===== config.mk =====
export PLATFORM = ihp-sg13g2
export DESIGN_NAME = bist_sig_analyzer_flat
export DESIGN_NICKNAME = d
export VERILOG_FILES = /design/src/rtl/bist_pkg.sv /design/src/rtl/bist_sig_analyzer_if.sv /design/src/rtl/sisr_reg.sv /design/src/rtl/bist_sig_analyzer.sv /design/src/flat_wrapper.sv
export SDC_FILE = /design/constraint.sdc
export NUM_CORES = 1
export LEC_CHECK = 0
export ABC_AREA = 1
export ABC_CLOCK_PERIOD_IN_PS = 1300
export BUFFER_PORTS_ARGS = -buffer_cell sg13g2_buf_4
export CORE_AREA = 18 18 81 84
export DETAILED_ROUTE_END_ITERATION = 8
export DIE_AREA = 0 0 99 102
export PLACE_DENSITY = 0.55
export SLEW_MARGIN = 20
export SYNTH_ARGS = -nofsm -noshare
export SYNTH_HDL_FRONTEND = slang
export SYNTH_HIERARCHICAL = 1
export SYNTH_SLANG_ARGS = --single-unit

===== constraint.sdc =====
create_clock -name clk -period 1.3 [get_ports clk]
set_input_delay 0 -clock clk [delete_from_list [all_inputs] [get_ports clk]]
set_output_delay 0 -clock clk [all_outputs]
set_load 0.02 [all_outputs]

===== src/rtl/bist_pkg.sv =====
// bist_pkg: shared state encoding, default parameters and counter sizing for the BIST analyser.
package bist_pkg;
   typedef enum logic [1:0] {IDLE = 2'd0, RUN = 2'd1, CMP = 2'd2, DONE = 2'd3} state_t;
   localparam int         SIG_W_DEF  = 4;
   localparam logic [3:0] POLY_DEF   = 4'h3;
   localparam logic [3:0] SEED_DEF   = 4'h0;
   localparam int         N_PAT_DEF  = 15;
   localparam logic [3:0] GOLDEN_DEF = 4'h0;
   function automatic int cnt_w(input int n);
      return $clog2(n + 1);
   endfunction
endpackage


===== src/rtl/bist_sig_analyzer_if.sv =====
// bist_sig_analyzer_if: control, response and result signals between the BIST analyser and its user.
interface bist_sig_analyzer_if #(parameter int SIG_W = 4);
   logic             start;
   logic             resp_in;
   logic             lfsr_en;
   logic             busy;
   logic             done;
   logic             pass;
   logic             fail;
   logic [SIG_W-1:0] signature;
   modport master (output start, resp_in, input lfsr_en, busy, done, pass, fail, signature);
   modport slave  (input start, resp_in, output lfsr_en, busy, done, pass, fail, signature);
endinterface


===== src/rtl/sisr_reg.sv =====
// sisr_reg: single-input signature register; load takes priority over shift.
module sisr_reg #(
   parameter int               SIG_W = 4,
   parameter logic [SIG_W-1:0] POLY  = 4'h3,
   parameter logic [SIG_W-1:0] SEED  = 4'h0
) (
   input  logic             clk,
   input  logic             rst,
   input  logic             load,
   input  logic             shift_en,
   input  logic             din,
   output logic [SIG_W-1:0] sig
);
   always_ff @(posedge clk or negedge rst)
      if (!rst) sig <= SEED;
      else if (load) sig <= SEED;
      else if (shift_en) sig <= {sig[SIG_W-2:0], 1'b0} ^ (sig[SIG_W-1] ? POLY : '0) ^ {{(SIG_W-1){1'b0}}, din};
endmodule


===== src/rtl/bist_sig_analyzer.sv =====
// bist_sig_analyzer: gates the pattern generator for N_PAT cycles, compacts the CUT response
// into a SISR and compares the final signature against GOLDEN.
module bist_sig_analyzer
   import bist_pkg::*;
#(
   parameter int               SIG_W  = SIG_W_DEF,
   parameter logic [SIG_W-1:0] POLY   = POLY_DEF,
   parameter logic [SIG_W-1:0] SEED   = SEED_DEF,
   parameter int               N_PAT  = N_PAT_DEF,
   parameter logic [SIG_W-1:0] GOLDEN = GOLDEN_DEF
) (
   input logic                 clk,
   input logic                 rst,
   bist_sig_analyzer_if.slave  bus
);
   localparam int CW = cnt_w(N_PAT);
   state_t        state, state_nxt;
   logic [CW-1:0] cnt;
   logic          load, last, match;
   always_comb begin
      load      = bus.start && (state == IDLE || state == DONE);
      last      = cnt == CW'(N_PAT - 1);
      match     = bus.signature == GOLDEN;
      state_nxt = state;
      case (state)
         IDLE, DONE: state_nxt = bus.start ? RUN : state;
         RUN:        state_nxt = last ? CMP : RUN;
         CMP:        state_nxt = DONE;
         default:    state_nxt = IDLE;
      endcase
   end
   always_ff @(posedge clk or negedge rst)
      if (!rst) begin
         state    <= IDLE;
         cnt      <= '0;
         bus.done <= 1'b0;
         bus.pass <= 1'b0;
         bus.fail <= 1'b0;
      end else begin
         state <= state_nxt;
         if (load) begin
            cnt      <= '0;
            bus.done <= 1'b0;
            bus.pass <= 1'b0;
            bus.fail <= 1'b0;
         end else if (state == RUN) cnt <= cnt + 1'b1;
         else if (state == CMP) begin
            bus.done <= 1'b1;
            bus.pass <= match;
            bus.fail <= !match;
         end
      end
   // Decoded from the state register only, so start never reaches these combinationally.
   assign bus.lfsr_en = state == RUN;
   assign bus.busy    = state == RUN || state == CMP;
   sisr_reg #(.SIG_W(SIG_W), .POLY(POLY), .SEED(SEED)) u_sisr (
      .clk      (clk),
      .rst      (rst),
      .load     (load),
      .shift_en (state == RUN),
      .din      (bus.resp_in),
      .sig      (bus.signature)
   );
endmodule


===== src/flat_wrapper.sv =====
// flat-port wrapper written by rule: the top's interface ports become plain ports
module bist_sig_analyzer_flat import bist_pkg::*;
#(
   parameter int               SIG_W  = SIG_W_DEF,
   parameter logic [SIG_W-1:0] POLY   = POLY_DEF,
   parameter logic [SIG_W-1:0] SEED   = SEED_DEF,
   parameter int               N_PAT  = N_PAT_DEF,
   parameter logic [SIG_W-1:0] GOLDEN = GOLDEN_DEF
)
  (clk, rst, bus_start, bus_resp_in, bus_lfsr_en, bus_busy, bus_done, bus_pass, bus_fail, bus_signature);
  bist_sig_analyzer_if #(.SIG_W(SIG_W)) bus_i ();
  input logic clk;
  input logic rst;
  input wire logic [$bits(bus_i.start)-1:0] bus_start;
  input wire logic [$bits(bus_i.resp_in)-1:0] bus_resp_in;
  output wire logic [$bits(bus_i.lfsr_en)-1:0] bus_lfsr_en;
  output wire logic [$bits(bus_i.busy)-1:0] bus_busy;
  output wire logic [$bits(bus_i.done)-1:0] bus_done;
  output wire logic [$bits(bus_i.pass)-1:0] bus_pass;
  output wire logic [$bits(bus_i.fail)-1:0] bus_fail;
  output wire logic [$bits(bus_i.signature)-1:0] bus_signature;
  assign bus_i.start = bus_start;
  assign bus_i.resp_in = bus_resp_in;
  assign bus_lfsr_en = bus_i.lfsr_en;
  assign bus_busy = bus_i.busy;
  assign bus_done = bus_i.done;
  assign bus_pass = bus_i.pass;
  assign bus_fail = bus_i.fail;
  assign bus_signature = bus_i.signature;
  bist_sig_analyzer #(.SIG_W(SIG_W), .POLY(POLY), .SEED(SEED), .N_PAT(N_PAT), .GOLDEN(GOLDEN)) u_core (.clk(clk), .rst(rst), .bus(bus_i));
endmodule

* Word level (Yosys, flattened, before mapping)
Index checks and enable logic that the tools add are counted.
Word-level totals: register bits after elaboration 13, bits of input ports 4, output and inout bits 9, word-level logic and storage cells 42
Cells by class: $add $sub $neg 1, equal/unequal tests 6, mux-type cells 17, bitwise gates (word level) 2, reduce and logical (&&, ||, !) cells 10
Operators by type and width (count):
- $mux 4 | 4
- $mux 1 | 9
- $mux 2 | 3
- $pmux 2 s3 | 1
- $add 4x1->4 const B | 1
- $eq 2x2->1 const B | 2
- $eq 4x4->1 const B | 1
- $logic_not 4->1 | 1
- $reduce_bool 2->1 | 2
- $xor 4x1->4 | 1
- $xor 4x2->4 | 1
- $eq 2x1->1 const B | 1
- $logic_not 2->1 | 1
- $logic_or 1x1->1 | 2
- $ne 2x1->1 const B | 1
- $ne 2x2->1 const B | 1
- $reduce_and 2->1 | 1
- $reduce_or 2->1 | 1
- $logic_and 1x1->1 | 1
- $logic_not 1->1 | 1

* Longest topological paths before layout
Gate-level depths: netlist of the first run.
depth after elaboration 5, mapped depth 7

* Cells and area by module
Netlist of the first run, hierarchy kept.
By module, submodules not included:
- bist_sig_analyzer | times used 1, cells each 51, area an instance 821.9 µm², seq. area each 440.9 µm²
- sisr_reg | times used 1, cells each 21, area an instance 344.7 µm², seq. area each 196.0 µm²

* Worst setup path before layout of the first run
No wires, ideal clock.
kind register to register, start reg u_core.state[1], end reg u_core.u_sisr.sig[3], library setup time 122 ps, arrival 701 ps, required time 1178 ps, path slack 477 ps, stages on the path, launching flop included 8, buffers on the path 0, clock period less this slack 823 ps, path through dfrbpq_1 > inv_4 > nand2_2 > nand2_2 > nor2_2 > nor2_2 > inv_1 > o21ai_1
Between the ends: longest elaborated chain between the ends 4, elaborated cells on any way between the ends 7, classes of those cells 2 x eq/ne; 1 x mux; 4 x reduce/logical
RTL lines:
- from (decl) | RTL line bist_sig_analyzer.sv:17 | state_t state, state_nxt;
- from (signal assigned) | RTL line bist_sig_analyzer.sv:40 | state <= state_nxt;
- $eq 2x2->1 / $logic_not 2->1 (equally long branches) | RTL line bist_sig_analyzer.sv:21 | load = bus.start && (state == IDLE || state == DONE);
- $logic_or 1x1->1 * | RTL line bist_sig_analyzer.sv:21
- $logic_and 1x1->1 * | RTL line bist_sig_analyzer.sv:21
- via u_core.load | RTL line bist_sig_analyzer.sv:19 | logic load, last, match;
- $mux 4 / $reduce_bool 2->1 (equally long branches)
- to (signal assigned) | RTL line sisr_reg.sv:17 | else if (shift_en) sig <= {sig[SIG_W-2:0], 1'b0} ^ (sig[SIG_W-1] ? POLY : '0) ^ {{(SIG_W-1){1'b0}}, din};
- to (decl) | RTL line sisr_reg.sv:12 | output logic [SIG_W-1:0] sig
Mark *: on every way through the listed nets, which the timed path passes. The rest lies on a longest branch. A chain may end at the register's enable or synchronous reset.

* Worst setup path after layout of the first run
Ends and elaborated chain as after synthesis.

==> metrics, run 1 <==
Yosys top cell area share 0.5459; post-synth net total 76; drt total wl 1823 um; Crit-path slowest cell dfrbpq_1; synthesized area per cell 16.20 sq um; root buffer cell buf_2; Critical Path Stages 7; Clock Latency Late Sink 0.17 ns; Slew Limit Fails 0; CP Class flip-flop to flip-flop; highest-count cells in the layout ignoring fill and taps nand2_1, dfrbpq_1, buf_4; antenna violations before repair 0; Power Dens Cells 1281 mW/mm^2; initial core utilization 0.2910; FILL cells 273; minimum clock period 0.8571 ns; Hold Path Class input pin to asynchronous set/reset pin; die area 0.01010 sq mm; Pre-antenna DRT Iters 4; GRT Residual Overflow 0; hold violation count in the final report 0; VDD IR-drop max 9490 uV; yosys warns 5; CP cell instances inv_4 -> nand2_2 -> nand2_2 -> nor2_2 -> nor2_2 -> inv_1 -> o21ai_1; status complete, no violations; die height 102 um; Vias/cell 5.551; endpoint class of the critical path flip-flop; Inserted Clock Buffers 3; HPWL Detailed 1446 um; layout cell share with drive strength beyond 1 0.2809; TritonCTS clock tree done; max-fanout violation count 0; # Max-Cap Violations 0; post-route non-filler standard cell count 89; hold_buf cts 0; post-CTS setup buffers 0; Final #Nets 94; leading cell type in the layout, fill and taps excluded nand2_1; FF-to-FF path depth 7; Mapped Cells 72; Worst-Margin Slew 0.2197 ns; WL Metal2 1000 um; IO Port Bufs 12; max_slew headroom 0.9124; clk buf depth 2; Synth cell types 18; dominant delay contributor by cell family on the critical path simple AND/OR/NAND/NOR gates; Worst Path Required 1.36 ns; Max Clock Skew 0.004602 ns; Metal3 wire length 822 um; clock edge transition at the registers on the reported setup and hold paths 0.08 ns; Total GRT Usage 0.02858; antenna diode count 0; area leader, netlist dfrbpq_1; num ports 13; FMAX 1.167 GHz; Buf/Inv on CP 2; Wirelength per Cell 20.48 um; DIE WIDTH 99 um; number of synthesized register bits 13; Tot Pwr 1.769 mW; Metal4 Wirelength 0 um; Design Area, Final 0.001381 sq mm; leakage power 168.8 nW; WP data arrival 0.92 ns; post-route ant nets 0; # H-tree levels 1; row count 17; worst stage delay on the critical path 0.26 ns; DRC errors left 0; Starting DRT DRC Count 30; dpl cells 85; DP Area 0.001348 sq mm; critical path peak fanout 6; final setup violation count 0; Hold WS 0.02109 ns; CTS sink cnt 13; first-pass GRT wire length 3117 um; GP Congestion 0.4545; fin crit share 0.6593; Tapcells 0; largest net degree at the start of global routing 9; Synth area leaders dfrbpq_1, nand2_1, a21oi_1; core footprint 0.004010 sq mm; P&R area growth vs syn 18.35%; unrepaired setup endpoints after global routing false; CTS resizes 0; DR vias 494; register area share after synthesis 0.5459; startpoint types flip-flop; vias in the first global route 540; TNS Setup 0 ns; mapped cell area 0.001167 sq mm
[metrics by stage]
step	worst slack, ns	utilization
2_1_floorplan	0.4774	-
3_3_place_gp	0.4800	0.3362
3_5_place_dp	0.4581	0.3362
4_1_cts	0.4301	0.3443
5_1_grt	0.3462	0.3443
6_report	0.4429	0.3443
[per-layer routing]
| layer | share of wire | up-vias | track usage |
|---|---|---|---|
| Metal5 | 0 | - | 0 |
| Metal4 | 0 | 0 | 0 |
| Metal3 | 0.45 | 0 | 0.05203 |
| Metal2 | 0.55 | 218 | 0.06300 |
| Metal1 | - | 276 | - |
[state kept, by name (all words and copies together) (netlist names)]
name and count:
u_core/cnt 4, u_core/u_sisr/sig 4, u_core/bus.fail 1, u_core/bus.done 1, u_core/bus.pass 1, u_core/state 2
[path summary, 6_finish.rpt]
path,start,endpoint,slack [ns]
worst min register to register,u_core/bus.pass,u_core/bus.pass,0.31
min in group clk,bus_resp_in,u_core/u_sisr/sig[0],0.04
worst max-delay path,u_core/state[1],u_core/u_sisr/sig[3],0.44
worst min-delay path,rst,u_core/cnt[2],0.02
worst max register to register,u_core/state[1],u_core/u_sisr/sig[3],0.44
max in group asynchronous,rst,u_core/bus.pass,0.99
[where the power goes]
group          switching (mW)  internal [mW]  total, mW
Clock                  0.0798         0.0487      0.129
Combinational           0.371          0.324      0.696
Sequential              0.131          0.814      0.945
Total                   0.582           1.19       1.77
[cell families after synthesis]
family                 share of synthesized area
AO/OA/AOI/OAI                             0.1198
AND/OR/NAND/NOR                           0.2411
XOR/XNOR                                 0.03733
buffers and inverters                    0.05599
flip-flops                                0.5459
[cells in the mapped netlist]
cell      count
nand2_1      15
dfrbpq_1     13
a21oi_1       6
inv_1         6
o21ai_1       5
nor3_1        4
inv_4         3
nand2_2       3
nor2_1        3
a21o_1        2
nand3_1       2
nor2_2        2
nor2b_1       2
xor2_1        2
a21oi_2       1
nand4_1       1
nor2b_2       1
xnor2_1       1
[area by class of cell]
class | instances | area, sq um | share of cell area
Sequential cell | 13 | 636.9 | 0.4612
Timing Repair Buffer | 13 | 181.4 | 0.1314
Clock inverter | 1 | 5.443 | 0.003942
Clock buffer | 3 | 27.22 | 0.01971
Multi-Input combinational cell | 50 | 464.5 | 0.3364
Inverter | 9 | 65.32 | 0.04731
Note: power is estimated with default switching activity, not from simulation.
==> run 2: changes to the inputs <==
ABC_CLOCK_PERIOD_IN_PS = 800   (was 1300)
clock period = 0.8 ns   (was 1.3 ns; I/O delays follow)
==> run 2 against run 1 <==
  * Routed wire length is 7.0% higher
  * Die area stayed put
  * Largest cell class unchanged
  * Utilization is 2.4 points higher
  * Clock-buffer cell count stayed put
  * Clock power is 60% higher
  * Power is 69% higher
==> metrics, run 2 (synthesized netlist as in run 1, its figures left out) <==
status complete, no violations; Max Clock Skew 0.005282 ns; num ports 13; clk buf depth 2; switching power 0.9841 mW; dominant delay contributor by cell family on the critical path flip-flops; max-fanout violation count 0; Clock Latency Late Sink 0.17 ns; highest-count cells in the layout ignoring fill and taps nand2_1, buf_4, dfrbpq_1; Inserted Clock Buffers 3; hold violation count in the final report 0; initial core utilization 0.2910; die area 0.01010 sq mm; core footprint 0.004010 sq mm; row count 17; CP cell instances inv_4 -> nand2_2 -> buf_8 -> a21oi_2 -> nand2_2 -> o21ai_1; Int Pwr 2.006 mW; VDD IR-drop max 7033 uV; clock edge transition at the registers on the reported setup and hold paths 0.07 ns; FILL cells 277; GP Congestion 0.4590; HPWL Detailed 1514 um; final setup violation count 0; Hold Path Class input pin to asynchronous set/reset pin; drt total wl 1950 um; TritonCTS clock tree done; minimum clock period 0.7870 ns; Slew Limit Fails 0; hold_buf cts 0; TNS Setup 0 ns; FMAX 1.271 GHz; critical path peak fanout 4; largest net degree at the start of global routing 9; Wirelength per Cell 19.90 um; CP Class flip-flop to flip-flop; Logic pwr share 0.416; CTS sink cnt 13; leakage power 162.7 nW; Design Area, Final 0.001477 sq mm; Hold WS 0.03807 ns; layout cell share with drive strength beyond 1 0.3163; IO Port Bufs 12; WP data arrival 0.83 ns; Worst Path Required 0.84 ns; antenna violations before repair 0; # H-tree levels 1; Final #Nets 103; # Max-Cap Violations 0; most used cell, CP nand2_2; DR vias 518; root buffer cell buf_2; vias in the first global route 534; antenna diode count 0; DIE WIDTH 99 um; Total GRT Usage 0.03014; GRT Residual Overflow 0; Starting DRT DRC Count 34; endpoint class of the critical path flip-flop; Flop pwr share 0.515; leading cell type in the layout, fill and taps excluded nand2_1; worst stage delay on the critical path 0.23 ns; P&R area growth vs syn 26.59%; Power Dens Cells 2025 mW/mm^2; first-pass GRT wire length 3204 um; fin crit share 0.9838; DP Area 0.001375 sq mm; DRC errors left 0; Vias/cell 5.286; Pre-antenna DRT Iters 4; Top Registers u_core/cnt: 4 flops, u_core/u_sisr/sig: 4 flops, u_core/state: 2 flops; Worst-Margin Slew 0.1751 ns; Tot Pwr 2.990 mW; startpoint types flip-flop; max_slew headroom 0.9302; Crit-path slowest cell dfrbpq_2; clock power share 0.069; Buf/Inv on CP 2; post-route ant nets 0; unrepaired setup endpoints after global routing true; Tapcells 0; sw frac 0.3291; die height 102 um
run 2: changes by cell type in the layout (fill, tap and decap cells not counted):
cell,change
buf_1,+8
nor2b_2,+1
buf_8,+1
dfrbpq_1,-2
nand2_1,-2
dfrbpq_2,+2
nor2b_1,-1
nand2_2,+2
run 2: final cells by class:
type	instances	area, sq um	area share
Sequential cell	13	640.5	0.4337
Multi-Input combinational cell	50	475.4	0.3219
Inverter	9	65.32	0.04423
Timing Repair Buffer	22	263.1	0.1781
Clock inverter	1	5.443	0.003686
Clock buffer	3	27.22	0.01843
run 2: what timing repair did:
| action | 4_1_cts | 5_1_grt |
|---|---|---|
| endpoints found under the setup margin | 0 | 9 |
| resized for setup | 0 | 4 |
| setup buffers | 0 | 6 |
run 2: worst paths after layout:
| path | startpoint | endpoint | slack [ns] | cells after the start |
|---|---|---|---|---|
| max | u_core/state[0] | u_core/cnt[0] | 0.01 | 6 |
| min | rst | u_core/u_sisr/sig[2] | 0.04 | 1 |
| max reg2reg | u_core/state[0] | u_core/cnt[0] | 0.01 | 6 |
| min reg2reg | u_core/bus.done | u_core/bus.done | 0.30 | 2 |
| max in group asynchronous | rst | u_core/cnt[1] | 0.52 | 2 |
| min in group clk | bus_resp_in | u_core/u_sisr/sig[0] | 0.04 | 4 |
run 2: worst reg2reg max path, delay by kind of cell, from the launching register on:
kind / cells / stage delay (ns)
DFF: 1 / 0.23
buffers and inverters: 2 / 0.12
AOI/OAI and AO/OA: 2 / 0.18
and+or+nand+nor: 2 / 0.14
run 2: routing by layer:
layer / vias to the layer above / routed length (um) / track usage
Metal2: 216 / 1153 / 0.07240
Metal3: 7 / 779 / 0.05017
Metal5: - / 0 / 0
Metal1: 295 / - / -
Metal4: 0 / 16 / 0
run 2: through the flow:
stage / setup slack, ns / util / instances
global route: -0.03317 / 0.3683 / 98
finish: 0.01297 / 0.3683 / 98
detailed placement: 0.03804 / 0.3430 / 88
CTS: 0.004446 / 0.3511 / 92
floorplan: 0.006058 / - / 72
global placement: 0.06210 / 0.3430 / 88
run 2: power groups by stage:
stage	Combinational [mW]	Sequential, mW	Clock, mW
4_1_cts	1.18	1.54	0.213
3_3_place_gp	1.16	1.56	0
5_1_grt	1.39	1.57	0.237
6_report	1.24	1.54	0.206
2_1_floorplan	0.660	1.60	0
3_5_place_dp	1.18	1.56	0
==> run 3: changes to the inputs <==
CELL_PAD_IN_SITES_DETAIL_PLACEMENT = 0   (was unset)
CELL_PAD_IN_SITES_GLOBAL_PLACEMENT = 1   (was unset)
PLACE_DENSITY = 0.66   (was 0.55)
==> run 3 against run 2 <==
  * Power rose by 2.3%
  * Utilization up 0.50 points
  * Design area is 1.4% higher
  * Non-clock buffer count grew 1
  * Routed wire length up 7.1%
  * Critical endpoint is now u_core/u_sisr/sig[1]
==> metrics, run 3 (synthesized netlist as in run 1, its figures left out) <==
antenna violations before repair 0; HPWL Detailed 1614 um; Critical Path Stages 7; CP endpoint u_core/u_sisr/sig[1]; P&R area growth vs syn 28.30%; # Max-Cap Violations 0; Wirelength per Cell 21.10 um; FMAX 1.283 GHz; clk buf depth 2; clock edge transition at the registers on the reported setup and hold paths 0.08 ns; DRC errors left 0; Setup crit start u_core/state[1]; dpl cells 88; TNS Setup 0 ns; Metal4 Wirelength 7 um; DP Area 0.001375 sq mm; Logic pwr share 0.421; antenna diode count 0; Vias/cell 5.535; startpoint types flip-flop; GP Congestion 0.4548; largest net degree at the start of global routing 9; Total GRT Usage 0.03202; IO Port Bufs 12; endpoint class of the critical path flip-flop; highest-count cells in the layout ignoring fill and taps nand2_1, buf_4, dfrbpq_1; Worst-Margin Slew 0.1606 ns; Int Pwr 2.029 mW; sw frac 0.3370; leakage power 164.2 nW; die height 102 um; core footprint 0.004010 sq mm; WL Metal2 1178 um; CP Class flip-flop to flip-flop; WP data arrival 0.85 ns; RR Startpoint u_core/state[1]; Flop pwr share 0.508; unrepaired setup endpoints after global routing true; FF-to-FF path depth 7; GRT Residual Overflow 0; vias in the first global route 564; Top Registers u_core/cnt: 4 flops, u_core/u_sisr/sig: 4 flops, u_core/state: 2 flops; Starting DRT DRC Count 31; initial core utilization 0.2910; Clock Latency Late Sink 0.18 ns; switching power 1.031 mW; TritonCTS clock tree done; max_slew headroom 0.9360; Tot Pwr 3.060 mW; worst stage delay on the critical path 0.23 ns; status complete, no violations; drt total wl 2089 um; Crit-path slowest cell dfrbpq_2; clock power share 0.071; first-pass GRT wire length 3391 um; die area 0.01010 sq mm; Worst Path Required 0.87 ns; Metal3 wire length 903 um; CTS sink cnt 13; critical path peak fanout 5; Hold Path Class input pin to flip-flop; Final #Nets 104; leading cell type in the layout, fill and taps excluded nand2_1; Power Dens Cells 2044 mW/mm^2; minimum clock period 0.7794 ns; fin crit share 0.9742; num ports 13; RR Endpoint u_core/u_sisr/sig[1]; row count 17; R2R Setup Slk 0.02 ns; CP cell instances inv_4 -> nand2_2 -> nand2_2 -> nor2_2 -> nor2b_2 -> nand2_1 -> nand2_1; max-fanout violation count 0; Inserted Clock Buffers 3; Design Area, Final 0.001497 sq mm; Tapcells 0; DIE WIDTH 99 um; post-route non-filler standard cell count 99; Max Clock Skew 0.005412 ns; dominant delay contributor by cell family on the critical path simple AND/OR/NAND/NOR gates; root buffer cell buf_2; final setup violation count 0; DR vias 548; Buf/Inv on CP 1; # H-tree levels 1; hold violation count in the final report 0; Slew Limit Fails 0; post-route ant nets 0; VDD IR-drop max 11,640 uV; Pre-antenna DRT Iters 3; layout cell share with drive strength beyond 1 0.3434
-- run 3: cell types whose count changed in the layout (fill, tap and decap cells not counted) --
cell	change
buf_1	-1
a21oi_2	+1
nor3_2	+2
nor2b_2	-1
dlygate4sd3_1	+1
nor2b_1	+1
buf_8	-1
a21oi_1	-1
buf_2	+2
nor3_1	-2
-- run 3: routing by layer --
layer,up-vias,GRT usage,share of wire
Metal2,249,0.08039,0.56
Metal5,-,0,0
Metal4,0,0,0.0034
Metal3,4,0.05054,0.43
Metal1,295,-,-
-- run 3: stage by stage --
| step | hold WS [ns] | util | setup slack, ns |
|---|---|---|---|
| after detailed placement | 0.2062 | 0.3430 | 0.01896 |
| after floorplan | 0.09701 | - | 0.006058 |
| after CTS | 0.01264 | 0.3548 | 0.009336 |
| after global placement | 0.2078 | 0.3430 | 0.04707 |
| after global routing | 0.03066 | 0.3733 | -0.04645 |
| final | 0.03989 | 0.3733 | 0.02063 |
-- run 3: timing repair --
action | CTS | global route
hold endpoints to repair | 0 | 1
gates resized for setup | 0 | 6
setup buffers | 2 | 4
endpoints found under the setup margin | 3 | 10
pin swaps | 1 | 4
hold buffers | 0 | 1
-- run 3: area by class of cell --
cell class                 instances  area [sq um]
clock buffer                       3         27.22
clock inverter                     1         5.443
fill                             264          2513
timing repair buffer              23         266.7
multi-input combinational         50         491.7
sequential                        13         640.5
inverter                           9         65.32
-- run 3: worst min-delay path, delay by kind of cell --
family / cells / cell delay (ns)
AND/OR/NAND/NOR: 2 / 0.08
XOR/XNOR: 1 / 0.05
buffers and inverters: 1 / 0.06
-- run 3: power groups by stage --
| stage | Combinational (mW) | Clock [mW] | Sequential [mW] |
|---|---|---|---|
| global route | 1.42 | 0.249 | 1.59 |
| detailed placement | 1.17 | 0 | 1.57 |
| CTS | 1.20 | 0.223 | 1.55 |
| global placement | 1.16 | 0 | 1.57 |
| finish | 1.29 | 0.217 | 1.55 |
| floorplan | 0.660 | 0 | 1.60 |
-- run 3: how the worst min path moves through the flow --
stage                                      end  slack [ns]  cells past startpoint         from
after floorplan                u_core/bus.done         0.1                      0          rst
after global placement           u_core/cnt[1]        0.21                      1          rst
after detailed placement         u_core/cnt[1]        0.21                      1          rst
after CTS                        u_core/cnt[1]        0.01                      1          rst
after global routing           u_core/state[0]        0.03                      3    bus_start
final                     u_core/u_sisr/sig[0]        0.04                      4  bus_resp_in
